This design was run with a modified .lib file in place of the original IHP SG13G2 PDK's. Gate delays, capacitances and power were changed (see the excerpt below), so these are not the results of the original IHP SG13G2. The PDK's .lef, .gds and wire RC files are unchanged.

<file path="src/rtl/bcd_mod_counter_pkg.sv">
// Shared definitions for the two-digit BCD modulo counter.
//   BCD_W     : width of one BCD digit
//   bcd2_t    : packed {tens, ones} pair, the counter state
//   bcd_valid : true when a 4-bit code is a legal BCD digit (0..9)
package bcd_mod_counter_pkg;

   localparam int BCD_W = 4;

   typedef struct packed {
      logic [BCD_W-1:0] tens;
      logic [BCD_W-1:0] ones;
   } bcd2_t;

   function automatic logic bcd_valid(input logic [BCD_W-1:0] digit);
      return digit <= BCD_W'(9);
   endfunction

endpackage

</file>
<file path="src/rtl/bcd_mod_counter_if.sv">
// Control/data bundle between the counter and its user.
//   master : drives en, up_dn, clr, load, load_tens, load_ones;
//            observes bcd_tens, bcd_ones, tick, carry
//   slave  : the counter side (inverse directions)
interface bcd_mod_counter_if;
   import bcd_mod_counter_pkg::*;

   logic             en;
   logic             up_dn;
   logic             clr;
   logic             load;
   logic [BCD_W-1:0] load_tens;
   logic [BCD_W-1:0] load_ones;
   logic [BCD_W-1:0] bcd_tens;
   logic [BCD_W-1:0] bcd_ones;
   logic             tick;
   logic             carry;

   modport master (
      output en, up_dn, clr, load, load_tens, load_ones,
      input  bcd_tens, bcd_ones, tick, carry
   );

   modport slave (
      input  en, up_dn, clr, load, load_tens, load_ones,
      output bcd_tens, bcd_ones, tick, carry
   );

endinterface

</file>
<file path="src/rtl/bcd_mod_counter_tick_gen.sv">
// Prescaler: free-running 0..TICK_DIV-1 counter producing a registered
// one-clock tick. The tick rises on the cycle after the count reaches
// TICK_DIV-1, so the first tick comes TICK_DIV clocks after reset/restart.
//   clk     : system clock
//   rst_n   : async active-low reset
//   restart : synchronous return to count 0, tick low
//   tick    : one-cycle pulse every TICK_DIV clocks
module tick_gen #(
   parameter int TICK_DIV = 50_000_000
) (
   input  logic clk,
   input  logic rst_n,
   input  logic restart,
   output logic tick
);

   localparam int CW = (TICK_DIV > 2) ? $clog2(TICK_DIV) : 1;
   localparam logic [CW-1:0] LAST = CW'(TICK_DIV - 1);

   logic [CW-1:0] cnt_q;

   always_ff @(posedge clk or negedge rst_n) begin
      if (!rst_n) begin
         cnt_q <= '0;
         tick  <= 1'b0;
      end else if (restart) begin
         cnt_q <= '0;
         tick  <= 1'b0;
      end else begin
         tick  <= (cnt_q == LAST);
         cnt_q <= (cnt_q == LAST) ? '0 : cnt_q + CW'(1);
      end
   end

endmodule

</file>
<file path="src/rtl/bcd_mod_counter.sv">
// Two-digit BCD modulo counter (00..MODULO-1) with prescaled count tick,
// up/down stepping with wrap, one-cycle carry/borrow pulse, synchronous
// clear and validated parallel load.
//   clk   : system clock, rising edge
//   rst_n : async active-low reset
//   bus   : slave side of bcd_mod_counter_if
//           (en, up_dn, clr, load, load_tens, load_ones in;
//            bcd_tens, bcd_ones, tick, carry out)
// Priority: clr > load > (tick & en) step > hold.
module bcd_mod_counter
   import bcd_mod_counter_pkg::*;
#(
   parameter int TICK_DIV = 50_000_000,
   parameter int MODULO   = 60
) (
   input  logic               clk,
   input  logic               rst_n,
   bcd_mod_counter_if.slave   bus
);

   localparam logic [BCD_W-1:0] MOD_TENS = BCD_W'((MODULO - 1) / 10);
   localparam logic [BCD_W-1:0] MOD_ONES = BCD_W'((MODULO - 1) % 10);
   localparam bcd2_t            TOP_VAL  = '{tens: MOD_TENS, ones: MOD_ONES};

   logic  tick_w;
   bcd2_t cnt_q;
   logic  carry_q;

   // clr also restarts the prescaler so the next tick is a full period away
   tick_gen #(.TICK_DIV(TICK_DIV)) u_tick_gen (
      .clk     (clk),
      .rst_n   (rst_n),
      .restart (bus.clr),
      .tick    (tick_w)
   );

   // Load validation: bad digits or an out-of-range value load 00
   logic [7:0] ld_val;
   logic       ld_ok;
   bcd2_t      ld_cnt;

   always_comb begin
      ld_val = 8'(bus.load_tens) * 8'd10 + 8'(bus.load_ones);
      ld_ok  = bcd_valid(bus.load_tens) && bcd_valid(bus.load_ones) &&
               (ld_val < 8'(MODULO));
      ld_cnt = ld_ok ? bcd2_t'{tens: bus.load_tens, ones: bus.load_ones} : '0;
   end

   // Next value for a tick step; wrap flags the carry/borrow
   bcd2_t step_val;
   logic  step_wrap;

   always_comb begin
      step_val  = cnt_q;
      step_wrap = 1'b0;
      if (bus.up_dn) begin
         if (cnt_q == TOP_VAL) begin
            step_val  = '0;
            step_wrap = 1'b1;
         end else if (cnt_q.ones == BCD_W'(9)) begin
            step_val.ones = '0;
            step_val.tens = cnt_q.tens + BCD_W'(1);
         end else begin
            step_val.ones = cnt_q.ones + BCD_W'(1);
         end
      end else begin
         if (cnt_q == '0) begin
            step_val  = TOP_VAL;
            step_wrap = 1'b1;
         end else if (cnt_q.ones == '0) begin
            step_val.ones = BCD_W'(9);
            step_val.tens = cnt_q.tens - BCD_W'(1);
         end else begin
            step_val.ones = cnt_q.ones - BCD_W'(1);
         end
      end
   end

   // carry is a one-cycle pulse aligned with the first cycle of the wrapped value
   always_ff @(posedge clk or negedge rst_n) begin
      if (!rst_n) begin
         cnt_q   <= '0;
         carry_q <= 1'b0;
      end else begin
         carry_q <= 1'b0;
         if (bus.clr) begin
            cnt_q <= '0;
         end else if (bus.load) begin
            cnt_q <= ld_cnt;
         end else if (tick_w && bus.en) begin
            cnt_q   <= step_val;
            carry_q <= step_wrap;
         end
      end
   end

   assign bus.bcd_tens = cnt_q.tens;
   assign bus.bcd_ones = cnt_q.ones;
   assign bus.tick     = tick_w;
   assign bus.carry    = carry_q;

endmodule

</file>
<file path="src/flat_wrapper.sv">
// flat-port wrapper written by rule: the top's interface ports become plain ports
module bcd_mod_counter_flat import bcd_mod_counter_pkg::*;
#(
   parameter int TICK_DIV = 50_000_000,
   parameter int MODULO   = 60
)
  (clk, rst_n, bus_en, bus_up_dn, bus_clr, bus_load, bus_load_tens, bus_load_ones, bus_bcd_tens, bus_bcd_ones, bus_tick, bus_carry);
  bcd_mod_counter_if bus_i ();
  input  logic clk;
  input  logic rst_n;
  input wire logic [$bits(bus_i.en)-1:0] bus_en;
  input wire logic [$bits(bus_i.up_dn)-1:0] bus_up_dn;
  input wire logic [$bits(bus_i.clr)-1:0] bus_clr;
  input wire logic [$bits(bus_i.load)-1:0] bus_load;
  input wire logic [$bits(bus_i.load_tens)-1:0] bus_load_tens;
  input wire logic [$bits(bus_i.load_ones)-1:0] bus_load_ones;
  output wire logic [$bits(bus_i.bcd_tens)-1:0] bus_bcd_tens;
  output wire logic [$bits(bus_i.bcd_ones)-1:0] bus_bcd_ones;
  output wire logic [$bits(bus_i.tick)-1:0] bus_tick;
  output wire logic [$bits(bus_i.carry)-1:0] bus_carry;
  assign bus_i.en = bus_en;
  assign bus_i.up_dn = bus_up_dn;
  assign bus_i.clr = bus_clr;
  assign bus_i.load = bus_load;
  assign bus_i.load_tens = bus_load_tens;
  assign bus_i.load_ones = bus_load_ones;
  assign bus_bcd_tens = bus_i.bcd_tens;
  assign bus_bcd_ones = bus_i.bcd_ones;
  assign bus_tick = bus_i.tick;
  assign bus_carry = bus_i.carry;
  bcd_mod_counter #(.TICK_DIV(TICK_DIV), .MODULO(MODULO)) u_core (.clk(clk), .rst_n(rst_n), .bus(bus_i));
endmodule
</file>
<file path="config.mk">
export PLATFORM = ihp-sg13g2
export DESIGN_NAME = bcd_mod_counter_flat
export DESIGN_NICKNAME = d
export VERILOG_FILES = /design/src/rtl/bcd_mod_counter_pkg.sv /design/src/rtl/bcd_mod_counter_if.sv /design/src/rtl/bcd_mod_counter_tick_gen.sv /design/src/rtl/bcd_mod_counter.sv /design/src/flat_wrapper.sv
export SDC_FILE = /design/constraint.sdc
export NUM_CORES = 1
export LEC_CHECK = 0
export BUFFER_PORTS_ARGS = -buffer_cell sg13g2_buf_2
export CAP_MARGIN = 20
export CORE_MARGIN = 20
export CORE_UTILIZATION = 59
export DETAILED_ROUTE_END_ITERATION = 10
export LIB_FILES = /design/modified/sg13g2_stdcell_typ_1p20V_25C.lib
export PLACE_DENSITY = 0.82
export SETUP_SLACK_MARGIN = 0.1
export SLEW_MARGIN = 20
export SYNTH_ARGS = -nofsm -noshare
export SYNTH_HDL_FRONTEND = slang
export SYNTH_SLANG_ARGS = --single-unit
</file>
<file path="constraint.sdc">
create_clock -name clk -period 1 [get_ports clk]
set_input_delay 0.2 -clock clk [delete_from_list [all_inputs] [get_ports clk]]
set_output_delay 0.2 -clock clk [all_outputs]
set_load 0.02 [all_outputs]
</file>
<file path="ihp-sg13g2_excerpts/config.mk">
# From ihp-sg13g2/config.mk (excerpt)
# A value set with ?= is a default, which the design's own settings replace.
export DONT_USE_CELLS += \
sg13g2_lgcp_1 \
sg13g2_sighold \
sg13g2_slgcp_1 \
sg13g2_dfrbp_2
export IO_PLACER_V ?= Metal2
export IO_PLACER_H ?= Metal3
export CORE_MARGIN ?= 17.5
export PLACE_DENSITY ?= 0.65
export MIN_ROUTING_LAYER    ?= Metal2
export MAX_ROUTING_LAYER    ?= Metal5
</file>
<file path="ihp-sg13g2_excerpts/tech.lef">
# From ihp-sg13g2/lef/sg13g2_tech.lef (excerpt)
LAYER Metal1
  TYPE ROUTING ;
  DIRECTION HORIZONTAL ;
  PITCH 0.42 ;
  WIDTH 0.16 ;
END Metal1
LAYER Metal2
  TYPE ROUTING ;
  DIRECTION VERTICAL ;
  PITCH 0.48 ;
  WIDTH 0.20 ;
END Metal2
LAYER Metal3
  TYPE ROUTING ;
  DIRECTION HORIZONTAL ;
  PITCH 0.42 ;
  WIDTH 0.20 ;
END Metal3
LAYER Metal4
  TYPE ROUTING ;
  DIRECTION VERTICAL ;
  PITCH 0.48 ;
  WIDTH 0.20 ;
END Metal4
LAYER Metal5
  TYPE ROUTING ;
  DIRECTION HORIZONTAL ;
  PITCH 0.42 ;
  WIDTH 0.20 ;
END Metal5
# From ihp-sg13g2/lef/sg13g2_stdcell.lef (excerpt)
SITE CoreSite
  CLASS CORE ;
  SIZE 0.48 BY 3.78 ;
END CoreSite
</file>
<file path="ihp-sg13g2_excerpts/setRC.tcl">
# From ihp-sg13g2/setRC.tcl (excerpt)
# kohm/um and pF/um, for estimates until the routed wires are extracted.
set_layer_rc -layer Metal2 -resistance 2.53519E-03 -capacitance 1.69121E-04
set_layer_rc -layer Metal3 -resistance 1.54329E-03 -capacitance 1.82832E-04
set_layer_rc -layer Metal4 -resistance 6.31424E-04 -capacitance 1.66454E-04
set_layer_rc -layer Metal5 -resistance 6.84051E-04 -capacitance 8.57431E-05
set_wire_rc -signal -resistance 2.07259E-03 -capacitance 1.73072E-04
set_wire_rc -clock -resistance 2.48603E-03 -capacitance 1.44812E-04
</file>
<file path="ihp-sg13g2_excerpts/modified/cells.lib">
/* modified .lib: these are not the original PDK's values */
/* An excerpt, not the whole library; the values are the modified ones that the flow read. Cells:
   for some kinds of gate, the type with the most instances after synthesis (run 1). Some cells of
   the worst setup path after layout (run 1) are included. Delay tables are given for some arcs of
   that path, cut to the rows and columns near its slews and loads. Where several tables fit an
   arc's edges, the slowest sets its delay; tables that set no delay on this path are left out.
   Further tables are examples, with their first few index points only. Other cells, attributes and
   tables are omitted. */
/* /design/modified/sg13g2_stdcell_typ_1p20V_25C.lib (modified) */
library (sg13g2_stdcell_typ_1p20V_25C) {
  delay_model : table_lookup;
  capacitive_load_unit (1,pf);
  leakage_power_unit : "1pW";
  time_unit : "1ns";
  voltage_unit : "1V";
  input_threshold_pct_fall : 50;
  input_threshold_pct_rise : 50;
  nom_voltage : 1.2;
  output_threshold_pct_fall : 50;
  output_threshold_pct_rise : 50;
  slew_lower_threshold_pct_fall : 20;
  slew_lower_threshold_pct_rise : 20;
  slew_upper_threshold_pct_fall : 80;
  slew_upper_threshold_pct_rise : 80;
  power_lut_template (POWER_7x7ds1) {
    variable_1 : input_transition_time;
    variable_2 : total_output_net_capacitance;
  }
  lu_table_template (TIMING_DELAY_7x7ds1) {
    variable_1 : input_net_transition;
    variable_2 : total_output_net_capacitance;
  }
  power_lut_template (passive_POWER_7x1ds1) {
    variable_1 : input_transition_time;
  }
  cell (sg13g2_a21oi_1) {
    area : 9.072;
    cell_leakage_power : 67.5414;
    pin (Y) {
      direction : "output";
      function : "!((A1*A2)+B1)";
      max_capacitance : 0.3;
      timing () {
        related_pin : "A1";
        timing_sense : negative_unate;
        timing_type : combinational;
        cell_rise (TIMING_DELAY_7x7ds1) {
          index_1 ("0.0186, 0.0966");
          index_2 ("0.001, 0.0234");
          values ( \
            "0.0309607, 0.117944", \
            "0.0479475, 0.139367" \
          );
        }
      }
    }
    pin (A1) {
      direction : "input";
      capacitance : 0.00334545;
      rise_capacitance : 0.00331437;
      fall_capacitance : 0.00337653;
    }
    pin (A2) {
      direction : "input";
      capacitance : 0.00338493;
      rise_capacitance : 0.00343636;
      fall_capacitance : 0.00333351;
    }
    pin (B1) {
      direction : "input";
      capacitance : 0.0031949;
      rise_capacitance : 0.00327317;
      fall_capacitance : 0.00311665;
    }
  }
  cell (sg13g2_and2_1) {
    area : 9.072;
    cell_leakage_power : 90.8226;
    pin (X) {
      direction : "output";
      function : "(A*B)";
      max_capacitance : 0.3;
      timing () {
        related_pin : "A";
        timing_sense : positive_unate;
        timing_type : combinational;
        cell_rise (TIMING_DELAY_7x7ds1) {
          index_1 ("0.0186, 0.0966");
          index_2 ("0.001, 0.0234");
          values ( \
            "0.0377896, 0.0769967", \
            "0.0561377, 0.0958996" \
          );
        }
      }
    }
    pin (A) {
      direction : "input";
      capacitance : 0.00279682;
      rise_capacitance : 0.00279881;
      fall_capacitance : 0.00279481;
    }
    pin (B) {
      direction : "input";
      capacitance : 0.00278973;
      rise_capacitance : 0.00284845;
      fall_capacitance : 0.00273101;
    }
  }
  cell (sg13g2_buf_1) {
    area : 7.2576;
    cell_leakage_power : 119.142;
    pin (X) {
      direction : "output";
      function : "A";
      max_capacitance : 0.3;
    }
    pin (A) {
      direction : "input";
      capacitance : 0.00228602;
      rise_capacitance : 0.00231566;
      fall_capacitance : 0.00225639;
    }
  }
  cell (sg13g2_buf_4) {
    area : 14.5152;
    pin (X) {
      direction : "output";
      function : "A";
      max_capacitance : 1.2;
      timing () {
        related_pin : "A";
        timing_sense : positive_unate;
        timing_type : combinational;
        cell_fall (TIMING_DELAY_7x7ds1) {
          index_1 ("0.0186, 0.0966");
          index_2 ("0.001, 0.0936, 0.156");
          values ( \
            "0.034969, 0.0709218, 0.090753", \
            "0.0559133, 0.0924308, 0.11235" \
          );
        }
      }
    }
    pin (A) {
      direction : "input";
      capacitance : 0.00373917;
      rise_capacitance : 0.00389779;
      fall_capacitance : 0.00358056;
    }
  }
  cell (sg13g2_dfrbpq_1) {
    area : 48.9888;
    cell_leakage_power : 377.782;
    pin (Q) {
      direction : "output";
      function : "IQ";
      max_capacitance : 0.3;
      timing () {
        related_pin : "CLK";
        timing_sense : non_unate;
        timing_type : rising_edge;
        cell_rise (TIMING_DELAY_7x7ds1) {
          index_1 ("0.0186, 0.0966");
          index_2 ("0.0234, 0.039");
          values ( \
            "0.188323, 0.225141", \
            "0.220747, 0.257664" \
          );
        }
      }
    }
    pin (CLK) {
      direction : "input";
      capacitance : 0.00387755;
      rise_capacitance : 0.00415709;
      fall_capacitance : 0.00355142;
      internal_power () {
        rise_power (passive_POWER_7x1ds1) {
          index_1 ("0.0186, 0.0966, 0.174");
          values ( \
            "0.0102735, 0.00991427, 0.00993882" \
          );
        }
      }
    }
    pin (D) {
      direction : "input";
      capacitance : 0.00198747;
      rise_capacitance : 0.00197334;
      fall_capacitance : 0.00200161;
    }
    pin (RESET_B) {
      direction : "input";
      capacitance : 0.00712132;
      rise_capacitance : 0.00713523;
      fall_capacitance : 0.00710973;
    }
    ff (IQ,IQN) {
      clear : "RESET_B'";
      clocked_on : "CLK";
      next_state : "D";
    }
  }
  cell (sg13g2_inv_1) {
    area : 5.4432;
    cell_leakage_power : 38.432;
    pin (Y) {
      direction : "output";
      function : "!(A)";
      max_capacitance : 0.3;
      timing () {
        related_pin : "A";
        timing_sense : negative_unate;
        timing_type : combinational;
        cell_rise (TIMING_DELAY_7x7ds1) {
          index_1 ("0.0186, 0.0966");
          index_2 ("0.001, 0.0234, 0.039");
          values ( \
            "0.0108993, 0.0449954, 0.0679126", \
            "0.0211117, 0.0675109, 0.0913413" \
          );
        }
      }
    }
    pin (A) {
      direction : "input";
      capacitance : 0.00341227;
      rise_capacitance : 0.00347385;
      fall_capacitance : 0.00335069;
    }
  }
  cell (sg13g2_nand2_1) {
    area : 7.2576;
    cell_leakage_power : 73.121;
    pin (Y) {
      direction : "output";
      function : "!(A*B)";
      max_capacitance : 0.3;
    }
    pin (A) {
      direction : "input";
      capacitance : 0.00320338;
      rise_capacitance : 0.00324968;
      fall_capacitance : 0.00315708;
    }
    pin (B) {
      direction : "input";
      capacitance : 0.00330571;
      rise_capacitance : 0.00343659;
      fall_capacitance : 0.00317482;
    }
  }
  cell (sg13g2_nand4_1) {
    area : 10.8864;
    pin (Y) {
      direction : "output";
      function : "!(A*B*C*D)";
      max_capacitance : 0.3;
      timing () {
        related_pin : "B";
        timing_sense : negative_unate;
        timing_type : combinational;
        cell_fall (TIMING_DELAY_7x7ds1) {
          index_1 ("0.0966, 0.174, 0.3294");
          index_2 ("0.001, 0.0234");
          values ( \
            "0.0602048, 0.17436", \
            "0.0716323, 0.193189", \
            "0.0881442, 0.227433" \
          );
        }
      }
      timing () {
        related_pin : "C";
        timing_sense : negative_unate;
        timing_type : combinational;
        cell_fall (TIMING_DELAY_7x7ds1) {
          index_1 ("0.0186, 0.0966, 0.174");
          index_2 ("0.001, 0.0234, 0.039");
          values ( \
            "0.0490976, 0.159411, 0.235365", \
            "0.0650008, 0.178003, 0.254216", \
            "0.0761131, 0.194165, 0.270809" \
          );
        }
      }
    }
    pin (A) {
      direction : "input";
      capacitance : 0.00318684;
      rise_capacitance : 0.00322174;
      fall_capacitance : 0.00315193;
    }
    pin (B) {
      direction : "input";
      capacitance : 0.00334148;
      rise_capacitance : 0.00344875;
      fall_capacitance : 0.0032342;
    }
    pin (C) {
      direction : "input";
      capacitance : 0.00336227;
      rise_capacitance : 0.00348365;
      fall_capacitance : 0.00324089;
    }
    pin (D) {
      direction : "input";
      capacitance : 0.00332927;
      rise_capacitance : 0.00346461;
      fall_capacitance : 0.00319394;
    }
  }
  cell (sg13g2_nor2_1) {
    area : 7.2576;
    cell_leakage_power : 64.6803;
    pin (Y) {
      direction : "output";
      function : "!(A+B)";
      max_capacitance : 0.3;
      internal_power () {
        related_pin : "B";
        rise_power (POWER_7x7ds1) {
          index_1 ("0.0186, 0.0966");
          index_2 ("0.001, 0.0234, 0.039");
          values ( \
            "0.00180351, 0.00214083, 0.00214286", \
            "0.00173615, 0.00193633, 0.001965" \
          );
        }
      }
    }
    pin (A) {
      direction : "input";
      capacitance : 0.00340556;
      rise_capacitance : 0.00337364;
      fall_capacitance : 0.00343748;
    }
    pin (B) {
      direction : "input";
      capacitance : 0.00326935;
      rise_capacitance : 0.0033519;
      fall_capacitance : 0.00318678;
    }
  }
  cell (sg13g2_nor2_2) {
    area : 10.8864;
    pin (Y) {
      direction : "output";
      function : "!(A+B)";
      max_capacitance : 0.3;
      timing () {
        related_pin : "B";
        timing_sense : negative_unate;
        timing_type : combinational;
        cell_rise (TIMING_DELAY_7x7ds1) {
          index_1 ("0.0186, 0.0966");
          index_2 ("0.001, 0.0234");
          values ( \
            "0.0242275, 0.0774674", \
            "0.0402362, 0.103929" \
          );
        }
      }
    }
    pin (A) {
      direction : "input";
      capacitance : 0.00649972;
      rise_capacitance : 0.00644851;
      fall_capacitance : 0.00655092;
    }
    pin (B) {
      direction : "input";
      capacitance : 0.00627684;
      rise_capacitance : 0.00644125;
      fall_capacitance : 0.00611241;
    }
  }
  cell (sg13g2_o21ai_1) {
    area : 9.072;
    cell_leakage_power : 78.5168;
    pin (Y) {
      direction : "output";
      function : "!((A1+A2)*B1)";
      max_capacitance : 0.3;
      timing () {
        related_pin : "A1";
        timing_sense : negative_unate;
        timing_type : combinational;
        cell_rise (TIMING_DELAY_7x7ds1) {
          index_1 ("0.0186, 0.0966");
          index_2 ("0.001, 0.0234");
          values ( \
            "0.0374312, 0.125231", \
            "0.053395, 0.143378" \
          );
        }
      }
    }
    pin (A1) {
      direction : "input";
      capacitance : 0.00330412;
      rise_capacitance : 0.0033949;
      fall_capacitance : 0.00321334;
    }
    pin (A2) {
      direction : "input";
      capacitance : 0.00327379;
      rise_capacitance : 0.00345699;
      fall_capacitance : 0.00309059;
    }
    pin (B1) {
      direction : "input";
      capacitance : 0.00314544;
      rise_capacitance : 0.00323363;
      fall_capacitance : 0.00305725;
    }
  }
  cell (sg13g2_or2_1) {
    area : 9.072;
    cell_leakage_power : 82.7244;
    pin (X) {
      direction : "output";
      function : "(A+B)";
      max_capacitance : 0.3;
      timing () {
        related_pin : "A";
        timing_sense : positive_unate;
        timing_type : combinational;
        cell_rise (TIMING_DELAY_7x7ds1) {
          index_1 ("0.0186, 0.0966");
          index_2 ("0.001, 0.0234");
          values ( \
            "0.0281833, 0.0611705", \
            "0.0467652, 0.080014" \
          );
        }
      }
    }
    pin (A) {
      direction : "input";
      capacitance : 0.00303656;
      rise_capacitance : 0.00302494;
      fall_capacitance : 0.00304817;
    }
    pin (B) {
      direction : "input";
      capacitance : 0.00282546;
      rise_capacitance : 0.00288922;
      fall_capacitance : 0.00276168;
    }
  }
  cell (sg13g2_xor2_1) {
    area : 14.5152;
    cell_leakage_power : 181.121;
    pin (X) {
      direction : "output";
      function : "(A^B)";
      max_capacitance : 0.3;
      timing () {
        related_pin : "B";
        timing_sense : positive_unate;
        timing_type : combinational;
        when : "!A";
        cell_fall (TIMING_DELAY_7x7ds1) {
          index_1 ("0.0186, 0.0966");
          index_2 ("0.001, 0.0234");
          values ( \
            "0.0445305, 0.0780318", \
            "0.0616979, 0.0959937" \
          );
        }
      }
      internal_power () {
        related_pin : "B";
        rise_power (POWER_7x7ds1) {
          index_1 ("0.0186, 0.0966, 0.174");
          index_2 ("0.001, 0.0234");
          values ( \
            "0.008609, 0.00810173", \
            "0.00776473, 0.00769747", \
            "0.00757616, 0.00760182" \
          );
        }
      }
    }
    pin (A) {
      direction : "input";
      capacitance : 0.00781357;
      rise_capacitance : 0.00790656;
      fall_capacitance : 0.00772056;
    }
    pin (B) {
      direction : "input";
      capacitance : 0.00698443;
      rise_capacitance : 0.00709481;
      fall_capacitance : 0.00687405;
    }
  }
}
</file>
(results with the modified .lib)
## Word level (Yosys, flattened, before mapping)

Index checks and enable logic that the tools add are counted.

| word-level totals | value |
|---|---|
| input port bits | 14 |
| logic and storage cells | 47 |
| flip-flop bits (word level) | 36 |
| output and inout bits | 10 |

| cells by class | value |
|---|---|
| equal/unequal tests | 4 |
| order comparisons | 3 |
| reduce and logical (&&, ||, !) cells | 8 |
| mux-type cells | 20 |
| multipliers | 1 |
| add/sub/neg operators | 6 |

Operator list:

| operator | number |
|---|---|
| $mux W8 | 7 |
| $mux W26 | 2 |
| $add A26 B1 Y26 const B | 1 |
| $eq A26 B26 Y1 const B | 1 |
| $mux W4 | 4 |
| $add A4 B1 Y4 const B | 2 |
| $add A8 B4 Y8 | 1 |
| $eq A8 B7 Y1 const B | 1 |
| $le A4 B4 Y1 const B | 2 |
| $logic_not A8 Y1 | 1 |
| $lt A8 B6 Y1 const B | 1 |
| $sub A4 B1 Y4 const B | 2 |
| $mul A4 B3 Y7 const B | 1 |
| $mux W1 | 7 |
| $ne A5 B1 Y1 const B | 1 |
| $reduce_bool A5 Y1 | 1 |
| $eq A4 B4 Y1 const B | 1 |
| $logic_not A4 Y1 | 1 |
| $logic_and A1 B1 Y1 | 3 |
| $reduce_and A3 Y1 | 1 |
| $reduce_bool A3 Y1 | 1 |

## Depth between registers and ports, before layout

Gate-level depths: netlist (run 1).

| depth | value |
|---|---|
| depth in word-level cells | 7 |
| gate-level depth with buffers | 7 |
| mapped depth without buffers | 5 |

## Cells and area by module

Synthesis (run 1) repeated with hierarchy kept, for this count alone.

| second synthesis, totals | value |
|---|---|
| cells, all modules | 263 |
| area, all modules | 4,223.8 um^2 |

By module, submodules not included:

| module | sequential area each (um^2) | times used | cells each | area an instance (um^2) |
|---|---|---|---|---|
| tick_gen | 1,322.7 | 1 | 158 | 2,685.3 |
| bcd_mod_counter | 440.9 | 1 | 105 | 1,538.5 |

## Worst setup path before layout (run 1)

No wires, ideal clock.

| timing path | value |
|---|---|
| kind | flip-flop to flip-flop |
| from | register u_core.u_tick_gen.cnt_q[0] |
| to | register u_core.u_tick_gen.cnt_q[22] |
| arrival | 0.799 ns |
| cell stages (with the launch flop) | 6 |
| clock period less this slack | 0.898 ns |
| slack | 0.102 ns |
| required time | 0.901 ns |
| buffers on the path | 0 |
| library setup time | 0.099 ns |
| cell sequence | dfrbpq_1 -> nand4_1 -> nor4_2 -> nand4_1 -> xor2_1 -> nor2_2 |

| between the ends | value |
|---|---|
| word-level cells in the longest chain between the ends | 3 |
| elaborated cells between the ends (all ways) | 4 |
| classes of those cells | add/sub: 1; eq/ne: 1; mux: 2 |

RTL lines:

| element | line | RTL |
|---|---|---|
| start, declared | bcd_mod_counter_tick_gen.sv:20 | `logic [CW-1:0] cnt_q;` |
| start signal, assigned | bcd_mod_counter_tick_gen.sv:31 | `cnt_q <= (cnt_q == LAST) ? '0 : cnt_q + CW'(1);` |
| $add A26 B1 Y26 / $eq A26 B26 Y1 (equally long branches) | bcd_mod_counter_tick_gen.sv:31 |  |
| $mux W26 (*) | bcd_mod_counter_tick_gen.sv:31 |  |
| $mux W26 (*) | bcd_mod_counter_tick_gen.sv:26 | `end else if (restart) begin` |

Mark *: on every way between the ends. The rest lies on a longest branch, timed or not.
A chain may end at the register's enable or synchronous reset.

## Worst setup path in the final report (run 1)

| timing path | value |
|---|---|
| from | register u_core.u_tick_gen.cnt_q[7] |
| to | register u_core.u_tick_gen.cnt_q[22] |

Same word-level chain as after synthesis.

## The excerpt's cells in the synthesized netlist (run 1)

Cells by type:

| library cell | number | total area (um^2) |
|---|---|---|
| dfrbpq_1 | 36 | 1,763.6 |
| nor2_1 | 35 | 254.0 |
| xor2_1 | 17 | 246.8 |
| nand2_1 | 17 | 123.4 |
| buf_1 | 14 | 101.6 |
| nand4_1 | 12 | 130.6 |
| o21ai_1 | 10 | 90.7 |
| a21oi_1 | 9 | 81.6 |
| inv_1 | 8 | 43.5 |
| and2_1 | 6 | 54.4 |
| or2_1 | 3 | 27.2 |
| nor2_2 | 2 | 21.8 |
| types not in the excerpt (18) | 76 | 908.9 |
| total | 245 | 3,848.3 |

## Worst setup path after layout (run 1), arc by arc

With extracted wires. A load is pins plus wire; the timer also models wire resistance, so a delay can differ from the table's value at that load.

| start of the path | value |
|---|---|
| kind | flip-flop to flip-flop |
| launch clock arrival | 0.1153 ns |

Arc by arc:

| library cell | timing arc | edge in and out | input wire delay (ns) | input slew (ns) | load capacitance (pF) | arc delay (ns) |
|---|---|---|---|---|---|---|
| dfrbpq_1 | CLK -> Q | rise -> rise | 0.0000 | 0.0251 | 0.0340 | 0.2160 |
| nand4_1 | B -> Y | rise -> fall | 0.0004 | 0.1218 | 0.0040 | 0.0798 |
| buf_4 | A -> X | fall -> fall | 0.0000 | 0.0568 | 0.0224 | 0.0535 |
| nor4_2 | B -> Y | fall -> rise | 0.0004 | 0.0179 | 0.0037 | 0.0955 |
| buf_2 | A -> X | rise -> rise | 0.0000 | 0.0741 | 0.0383 | 0.0783 |
| nand4_1 | C -> Y | rise -> fall | 0.0005 | 0.0490 | 0.0092 | 0.0960 |
| xor2_1 | B -> X | fall -> fall | 0.0001 | 0.0847 | 0.0090 | 0.0713 |
| nor2_2 | B -> Y | fall -> rise | 0.0001 | 0.0432 | 0.0063 | 0.0426 |

| at the end point | value |
|---|---|
| arrival | 0.8498 ns |
| required time | 1.0159 ns |
| slack | 0.1661 ns |

(results with the modified .lib)
==> results of run 1 <==
area by class of cell:
type,count,area (µm²)
Multi-Input combinational cell,186,1950
Sequential cell,36,1770
Fill cell,297,1690
Timing Repair Buffer,50,415
Clock buffer,13,189
Inverter,8,43.5
metrics by stage:
stage          total power [mW]  hold WS (ns)  cell area (µm²)  utilization, %
4_1_cts                    2.87         0.176             4310            71.1
5_1_grt                    2.95         0.176             4370            72.2
2_1_floorplan              2.00         0.238             3850               -
3_3_place_gp               2.08         0.249             4120            68.0
6_report                   2.85         0.185             4370            72.2
3_5_place_dp               2.08         0.253             4120            68.0
state kept, by name, summed over array words and instances (netlist names):
register / flops
u_core.bus.bcd_tens: 4
u_core.bus.carry: 1
u_core.u_tick_gen.cnt_q: 26
u_core.bus.bcd_ones: 4
u_core.u_tick_gen.tick: 1
worst register-to-register path, stage by stage (launching register included):
cell and delay (ns):
dfrbpq_1 0.22, nand4_1 0.08, buf_4 0.05, nor4_2 0.10, buf_2 0.08, nand4_1 0.10, xor2_1 0.07, nor2_2 0.04
layout by cell type (no fill, tap or decap), types with 5 or more instances in the layout:
master    Yosys  layout
nor2_1       35      35
dfrbpq_1     36      32
buf_2         1      25
buf_1        14      24
nand2_1      17      17
xor2_1       17      17
nor3_1       14      14
buf_4         0      14
nand4_1      12      12
xnor2_1      10      10
o21ai_1      10      10
nand3_1       9       9
a21oi_1       9       9
inv_1         8       8
and2_1        6       6
a21o_1        6       6
a221oi_1      6       6
nor4_2        3       5
routing by layer:
metal | up-vias | global-route usage [%] | routed length, µm
Metal3 | 47 | 8.83 | 2450
Metal1 | 978 | - | -
Metal2 | 823 | 18.2 | 3740
Metal5 | - | 0 | 0
Metal4 | 0 | 0 | 254
power by group through the flow:
stage	combinational, mW	sequential (mW)	clock, mW
6_report	0.204	1.87	0.778
5_1_grt	0.226	1.87	0.857
4_1_cts	0.204	1.86	0.798
3_5_place_dp	0.203	1.88	0
3_3_place_gp	0.200	1.88	0
2_1_floorplan	0.118	1.88	0
cell usage after synthesis (all sizes together):
cell and n:
or4 1, and2 6, a21oi 9, a22oi 2, or2 3, o21ai 10, dfrbpq 36, nand4 12
xor2 17, inv 8, a21o 6, a221oi 6, xnor2 10, nor4 8, nand3 9, or3 2
buf 15, and4 4, nand3b 2, nand2b 2, and3 4, nor2b 4, nand2 18, nor2 37
nor3 14
worst paths after layout:
check	startpoint	to	slack (ns)	cells past startpoint
max	u_core.u_tick_gen.cnt_q[7]$_DFF_PN0_	u_core.u_tick_gen.cnt_q[22]$_DFF_PN0_	0.17	7
min	bus_load_ones[3]	u_core.bus.bcd_ones[3]$_DFFE_PN0P_	0.19	3
max reg2reg	u_core.u_tick_gen.cnt_q[7]$_DFF_PN0_	u_core.u_tick_gen.cnt_q[22]$_DFF_PN0_	0.17	7
min reg2reg	u_core.u_tick_gen.cnt_q[0]$_DFF_PN0_	u_core.u_tick_gen.cnt_q[0]$_DFF_PN0_	0.25	1
max in group asynchronous	rst_n	u_core.bus.bcd_ones[0]$_DFFE_PN0P_	0.57	2
min in group asynchronous	rst_n	u_core.u_tick_gen.cnt_q[20]$_DFF_PN0_	0.24	1
cells by family (layout without fill, tap and decap cells):
logic type | count (synthesis) | in the layout
AND/OR/NAND/NOR | 126 | 126
flip-flops | 36 | 36
AO/OA/AOI/OAI | 33 | 33
XOR/XNOR | 27 | 27
buffers and inverters | 23 | 71
repair_timing:
action | CTS | global route
pin swaps | 0 | 3
setup endpoints to repair | 1 | 14
setup buffers | 0 | 3
gates resized for setup | 0 | 9
hold buffers | 0 | 0
gates cloned | 0 | 0
hold endpoints to repair | 0 | 0
==> impl_metrics.json, run 1 <==
{
  "worstPathCellList": "nand4_1, buf_4, nor4_2, buf_2, nand4_1, xor2_1, nor2_2",
  "wirelength_mm": 6.44,
  "port-buffer-count": 23,
  "power_frac_comb_pct": 7.2,
  "max_slew.worst_pin.slew_ns": 0.175,
  "path_buf_inv": 2,
  "grt_pass1_wl_mm": 10.5,
  "nets": 305,
  "cts-root-buf": "buf_4",
  "drt-wirelength-per-cell_um": 22.0,
  "clk_latency_ns": 0.12,
  "start_util_pct": 63.5,
  "num_antenna_cells": 0,
  "synth.top_cell.area_share_pct": 45.8,
  "yosys_warnings": 1,
  "synth_xor_area_share_pct": 10.2,
  "stdcell_count": 293,
  "cts_buffers": 9,
  "grt_antenna_before_repair": 0,
  "vias_per_cell": 6.31,
  "finClkSkew_ns": 0.00349,
  "yosysTopAreaCell": "dfrbpq_1",
  "ir_drop_mv": 5.43,
  "cp_slowest_cell": "dfrbpq_1",
  "synth_compound_area_share_pct": 9.29,
  "synth_cells": 245,
  "intPower_mw": 2.30,
  "grt-ovfl-total": 0,
  "row_count": 20,
  "syn_to_final_growth_pct": 13.6,
  "seqPwrFrac_pct": 65.5,
  "crit_top_cell": "nand4_1",
  "switchingPower_mw": 0.551,
  "dp.cells": 277,
  "setup_slack_ns": 0.166,
  "status": "finished clean",
  "cts_sinks": 36,
  "ys_seq_area_share_pct": 45.8,
  "period_share_pct": 83.4,
  "clk_pin_slew_ns": 0.03,
  "drive_gt1_share_pct": 18.1,
  "endpoint_kind": "flip-flop",
  "drv_fanout": 0,
  "ys_seq_elements": 36,
  "die_area_um2": 14600,
  "muxShareOfSynthArea_pct": 0,
  "p_clk_share_pct": 27.3,
  "setup-violations-final": 0,
  "core-area_um2": 6060,
  "syn_area_per_cell_um2": 15.7,
  "slew_viol_final": 0,
  "worstPathMaxFanout": 7,
  "vias": 1848,
  "grt_pass1_vias": 1785,
  "p_sw_share_pct": 19.3,
  "grt_max_degree": 9,
  "max_stage_delay_ns": 0.22,
  "crit_path_start_kind": "flip-flop",
  "grt_setup_unrepaired": "no",
  "syn_nets": 259,
  "critPathTopFamily": "simple AND/OR/NAND/NOR gates",
  "gp_congestion": 0.463,
  "synth_cell_types": 30,
  "hold_viol": 0,
  "max_freq_mhz": 1200,
  "cts_buffer_depth": 2,
  "holdCritPathClass": "primary input to flip-flop",
  "fin_crit_ns": 0.834,
  "critical_path_required_ns": 1.02,
  "yosys.area_share.simple_pct": 30.7,
  "die_w_um": 121,
  "hpwlAfterDp_mm": 4.83,
  "synth_comb_area_leader": "simple AND/OR/NAND/NOR gates",
  "place_ws_ns": 0.117,
  "grt_use_total_pct": 6.45,
  "tap_cells": 0,
  "cap_violations": 0,
  "first_pass_iters": 4,
  "path_class": "flip-flop to flip-flop",
  "ioPinCount": 24,
  "htreeDepth": 3,
  "slew_headroom_pct": 93.0,
  "dieHeight_um": 121,
  "syn_area_um2": 3850,
  "setup_tns_ns": 0,
  "drtAntennaViolNets": 0,
  "tritoncts": "built",
  "power_leakage_nw": 85.9,
  "first_iter_violations": 136,
  "powerDensity_nw_per_um2": 652,
  "drcViolationCount": 0,
  "synthTopCellsByArea": "dfrbpq_1 (46%), nor2_1 (6.6%), xor2_1 (6.4%), xnor2_1 (3.8%), nand4_1 (3.4%)",
  "crit_arrival_ns": 0.85
}
Power figures use the tool's default switching activity.
==> run 2: changes to the inputs <==
Clock period 1 ns to 0.8 ns, I/O delays scaled along.
(results with the modified .lib)
==> run 2 against run 1 <==
  * Final cell count is 12% higher
  * Die area stayed put
  * Wire length rose by 18%
  * Register-to-register slack worse by 0.13 ns
  * Clock skew rose by 0.0018 ns
  * Largest power group unchanged
==> impl_metrics.json, run 2 (synthesis results as in run 1) <==
{
  "status": "finished clean",
  "grt_pass1_wl_mm": 11.6,
  "first_pass_iters": 4,
  "crit_path_start_kind": "flip-flop",
  "tritoncts": "built",
  "vias": 2011,
  "gp_congestion": 0.462,
  "dieHeight_um": 121,
  "largest_reg_flops": 26,
  "holdCritPathClass": "primary input to flip-flop",
  "tap_cells": 0,
  "postCtsHoldBufs": 0,
  "slew_viol_final": 0,
  "hold_viol": 0,
  "core-area_um2": 6060,
  "cts_buffers": 9,
  "fillers": 246,
  "drive_gt1_share_pct": 28.1,
  "grt_use_total_pct": 7.18,
  "critical_path_required_ns": 0.82,
  "cp_slowest_cell": "dfrbpq_2",
  "cts_sinks": 36,
  "worstHoldPathCells": 3,
  "vias_per_cell": 6.15,
  "path_buf_inv": 2,
  "placed_area_um2": 4280,
  "regMostFlops": "u_core.u_tick_gen.cnt_q",
  "syn_to_final_growth_pct": 24.5,
  "cts_buffer_depth": 2,
  "period_share_pct": 95.0,
  "ir_drop_mv": 9.11,
  "slew_headroom_pct": 93.5,
  "worstPathMaxFanout": 5,
  "clk_latency_ns": 0.12,
  "max_stage_delay_ns": 0.16,
  "drv_fanout": 0,
  "grt_max_degree": 9,
  "crit_arrival_ns": 0.78,
  "path_depth": 7,
  "multi_input_area_um2": 2020,
  "first_iter_violations": 118,
  "seq_area_um2": 1790,
  "max_freq_mhz": 1320,
  "row_count": 20,
  "grt_setup_unrepaired": "yes",
  "setup_tns_ns": 0,
  "wirelength_mm": 7.63,
  "grt_antenna_before_repair": 0,
  "r2r_cells": 7,
  "drtAntennaViolNets": 0,
  "drt-wirelength-per-cell_um": 23.3,
  "die_w_um": 121,
  "max_slew.worst_pin.slew_ns": 0.163,
  "cap_violations": 0,
  "htreeDepth": 3,
  "grt_pass1_vias": 1904,
  "num_antenna_cells": 0,
  "post-route-cell-area_um2": 4790,
  "worstPathCellList": "nand4_1, buf_2, nor4_2, buf_2, nand3_1, xor2_1, nor2_1",
  "final_cell_mix": "buf_1 (46), buf_2 (32), nor2_1 (24)",
  "port-buffer-count": 23,
  "crit_top_cell": "buf_2",
  "powerDensity_nw_per_um2": 763,
  "setup-violations-final": 0,
  "hpwlAfterDp_mm": 5.30,
  "nets": 337,
  "drcViolationCount": 0,
  "cts-root-buf": "buf_4",
  "fin_crit_ns": 0.760,
  "start_util_pct": 63.5,
  "critPathTopFamily": "simple AND/OR/NAND/NOR gates",
  "endpoint_kind": "flip-flop",
  "finClkSkew_ns": 0.00524,
  "final_common_cell": "buf_1",
  "die_area_um2": 14600,
  "clk_pin_slew_ns": 0.03,
  "grt-ovfl-total": 0,
  "path_class": "flip-flop to flip-flop",
  "ioPinCount": 24,
  "power_leakage_nw": 82.0
}
## run 2: stage by stage
step                      utilization [%]  setup WS (ns)  std cells  hold slack (ns)  power (mW)
after CTS                            76.0         0.0560        316            0.138        3.65
final                                79.0         0.0404        327            0.143        3.65
after global routing                 79.0        -0.0104        327            0.135        3.77
after floorplan                         -        -0.0785        245            0.224        2.51
after global placement               70.6         0.0387        293            0.248        2.61
after detailed placement             70.6         0.0125        293            0.259        2.62
## run 2: final timing paths
kind / startpoint / to / slack, ns
worst max-delay path: u_core.u_tick_gen.cnt_q[2]$_DFF_PN0_ / u_core.u_tick_gen.cnt_q[15]$_DFF_PN0_ / 0.04
worst min-delay path: bus_load_ones[3] / u_core.bus.bcd_ones[3]$_DFFE_PN0P_ / 0.14
worst max register to register: u_core.u_tick_gen.cnt_q[2]$_DFF_PN0_ / u_core.u_tick_gen.cnt_q[15]$_DFF_PN0_ / 0.04
worst min register to register: u_core.u_tick_gen.cnt_q[23]$_DFF_PN0_ / u_core.u_tick_gen.cnt_q[23]$_DFF_PN0_ / 0.27
max in group asynchronous: rst_n / u_core.u_tick_gen.cnt_q[16]$_DFF_PN0_ / 0.40
min in group asynchronous: rst_n / u_core.u_tick_gen.cnt_q[2]$_DFF_PN0_ / 0.20
## run 2: worst min-delay path, delay by kind of cell
kind                   cells  cell delay [ns]
AOI/OAI and AO/OA          1             0.02
and+or+nand+nor            1             0.02
buffers and inverters      1             0.04
## run 2: power by group
group,switching (mW),internal [mW]
sequential,0.0226,2.31
clock,0.527,0.499
combinational,0.188,0.106
total,0.738,2.92
## run 2: per-layer routing
metal | vias up | part of all wire [%] | track usage [%] | wire length, µm
Metal1 | 1045 | - | - | -
Metal2 | 907 | 55 | 19.8 | 4200
Metal3 | 59 | 41 | 10.2 | 3100
Metal4 | 0 | 4.2 | 0 | 322
Metal5 | - | 0 | 0 | 0
## run 2: what timing repair did
action | 4_1_cts | 5_1_grt
setup endpoints to repair | 22 | 25
cloned | 0 | 0
setup buffers | 8 | 11
pin swaps | 5 | 12
gates resized for setup | 18 | 24
## run 2: cell type report
cell class | instances | area share (%)
multi-input cells | 186 | 42.1
flip-flops and latches | 36 | 37.4
repair buffers | 82 | 15.3
clock buffers | 15 | 4.24
inverters | 8 | 0.909
==> run 3: changes to the inputs <==
Settings changed: CORE_MARGIN 20 to 17, MAX_ROUTING_LAYER set to Metal4.
(results with the modified .lib)
==> run 3 against run 2 <==
  * The run now ends with setup timing unresolved
  * Flip-flop and latch count stayed put
  * Non-clock buffer count is 18 higher
  * Core utilization is 2.6 points higher
  * Die area is 9.7% lower
  * Wire length is 3.7% higher
  * Maximum frequency is 5.2% lower
  * Sequential power hardly changed
  * Register-to-register slack worse by 0.04 ns
  * Worst setup slack worse by 0.042 ns
  * Design area is 3.3% higher
==> impl_metrics.json, run 3 (synthesis results as in run 1) <==
{
  "status": "complete, but fails checks",
  "failed_checks": "setup timing",
  "largest_reg_flops": 26,
  "num_antenna_cells": 0,
  "cts-root-buf": "buf_4",
  "fillers": 231,
  "setup_slack_ns": -0.00149,
  "drcViolationCount": 0,
  "first_iter_violations": 120,
  "reg2reg_from": "u_core.u_tick_gen.cnt_q[8]$_DFF_PN0_",
  "tap_cells": 0,
  "grt_use_total_pct": 11.1,
  "setup_tns_ns": -0.00149,
  "top_usage_layer": "Metal2",
  "ir_drop_mv": 10.0,
  "postCtsHoldBufs": 0,
  "use_metal3_pct": 11.3,
  "seq_area_um2": 1790,
  "cts_buffers": 9,
  "dieHeight_um": 115,
  "regMostFlops": "u_core.u_tick_gen.cnt_q",
  "nets": 355,
  "power_leakage_nw": 78.4,
  "grt_pass1_wl_mm": 11.5,
  "die_w_um": 115,
  "cap_violations": 0,
  "drtAntennaViolNets": 0,
  "hpwlAfterDp_mm": 5.19,
  "final_cell_mix": "buf_1 (63), buf_2 (34), nor2_1 (31)",
  "row_count": 20,
  "first_pass_iters": 4,
  "hold_viol": 0,
  "whs_ns": 0.156,
  "holdCritPathClass": "primary input to flip-flop",
  "grt_setup_unrepaired": "yes",
  "drive_gt1_share_pct": 27.5,
  "grt_pass1_vias": 1947,
  "gp_congestion": 0.550,
  "setup-violations-final": 1,
  "grt_max_degree": 9,
  "cts_buffer_depth": 2,
  "critical_path_required_ns": 0.82,
  "powerDensity_nw_per_um2": 739,
  "core-area_um2": 6060,
  "period_share_pct": 100,
  "port-buffer-count": 23,
  "max_slew.worst_pin.slew_ns": 0.165,
  "cts_sinks": 36,
  "startpoint": "u_core.u_tick_gen.cnt_q[8]$_DFF_PN0_",
  "vias_per_cell": 6.14,
  "path_class": "flip-flop to flip-flop",
  "clk_latency_ns": 0.12,
  "crit_arrival_ns": 0.82,
  "grt_antenna_before_repair": 0,
  "worstPathMaxFanout": 5,
  "endpoint_kind": "flip-flop",
  "crit_path_start_kind": "flip-flop",
  "slew_headroom_pct": 93.4,
  "wirelength_mm": 7.91,
  "drt-wirelength-per-cell_um": 22.9,
  "htreeDepth": 3,
  "syn_to_final_growth_pct": 28.6,
  "drv_fanout": 0,
  "multi_input_area_um2": 2040,
  "finClkSkew_ns": 0.00365,
  "max_freq_mhz": 1250,
  "tritoncts": "built",
  "final_common_cell": "buf_1",
  "grt-ovfl-total": 0,
  "ioPinCount": 24,
  "fin_crit_ns": 0.801,
  "grtUsagemetal2_pct": 21.7,
  "vias": 2126,
  "die_area_um2": 13200,
  "min_from": "bus_load_tens[0]",
  "finalPower_mw": 3.66,
  "clk_pin_slew_ns": 0.02,
  "place_ws_ns": 0.0131,
  "start_util_pct": 63.5,
  "use_metal4_pct": 0,
  "slew_viol_final": 0
}
## run 3: metal layers
layer / wire length, µm / vias to the layer above
Metal4: 508 / 0
Metal1: - / 1083
Metal5: 0 / -
Metal2: 4320 / 939
Metal3: 3070 / 104
## run 3: per-stage QoR
| step | std cells | util (%) | instance area (µm²) |
|---|---|---|---|
| 3_3_place_gp | 294 | 70.9 | 4290 |
| 2_1_floorplan | 245 | - | 3900 |
| 6_report | 346 | 81.7 | 4950 |
| 3_5_place_dp | 294 | 70.9 | 4290 |
| 5_1_grt | 346 | 81.7 | 4950 |
| 4_1_cts | 324 | 77.0 | 4670 |
## run 3: final cells by class
class	instances	share of cell area, %
Sequential cell	36	36.3
Multi-Input combinational cell	186	41.3
Inverter	8	0.880
Clock buffer	16	4.25
Timing Repair Buffer	100	17.3
## run 3: what timing repair did
action / CTS / global route
cloned: 0 / 0
setup buffers: 14 / 22
gates resized for setup: 12 / 26
pin swaps: 5 / 18
setup endpoints to repair: 23 / 25
## run 3: worst paths after layout
kind / cells after the start / to / slack (ns)
worst min register to register: 2 / u_core.u_tick_gen.cnt_q[21]$_DFF_PN0_ / 0.27
max in group asynchronous: 2 / u_core.u_tick_gen.cnt_q[15]$_DFF_PN0_ / 0.41
min in group asynchronous: 1 / u_core.u_tick_gen.cnt_q[10]$_DFF_PN0_ / 0.19
worst max register to register: 7 / u_core.u_tick_gen.cnt_q[15]$_DFF_PN0_ / -0.001
worst min-delay path: 3 / u_core.bus.bcd_tens[0]$_DFFE_PN0P_ / 0.16
worst max-delay path: 7 / u_core.u_tick_gen.cnt_q[15]$_DFF_PN0_ / -0.001
## run 3: worst max-delay path, stage by stage, from the launching register on
cell      delay (ns)
dfrbpq_2        0.15
buf_2           0.04
nor4_2          0.12
nand4_1         0.11
nor4_2          0.12
or2_1           0.07
buf_2           0.06
nor2_1          0.04
## run 3: power breakdown
part	internal, mW	total [mW]	switching, mW
logic	0.112	0.305	0.193
clock network	0.510	1.01	0.503
registers	2.31	2.34	0.0270
total	2.94	3.66	0.722
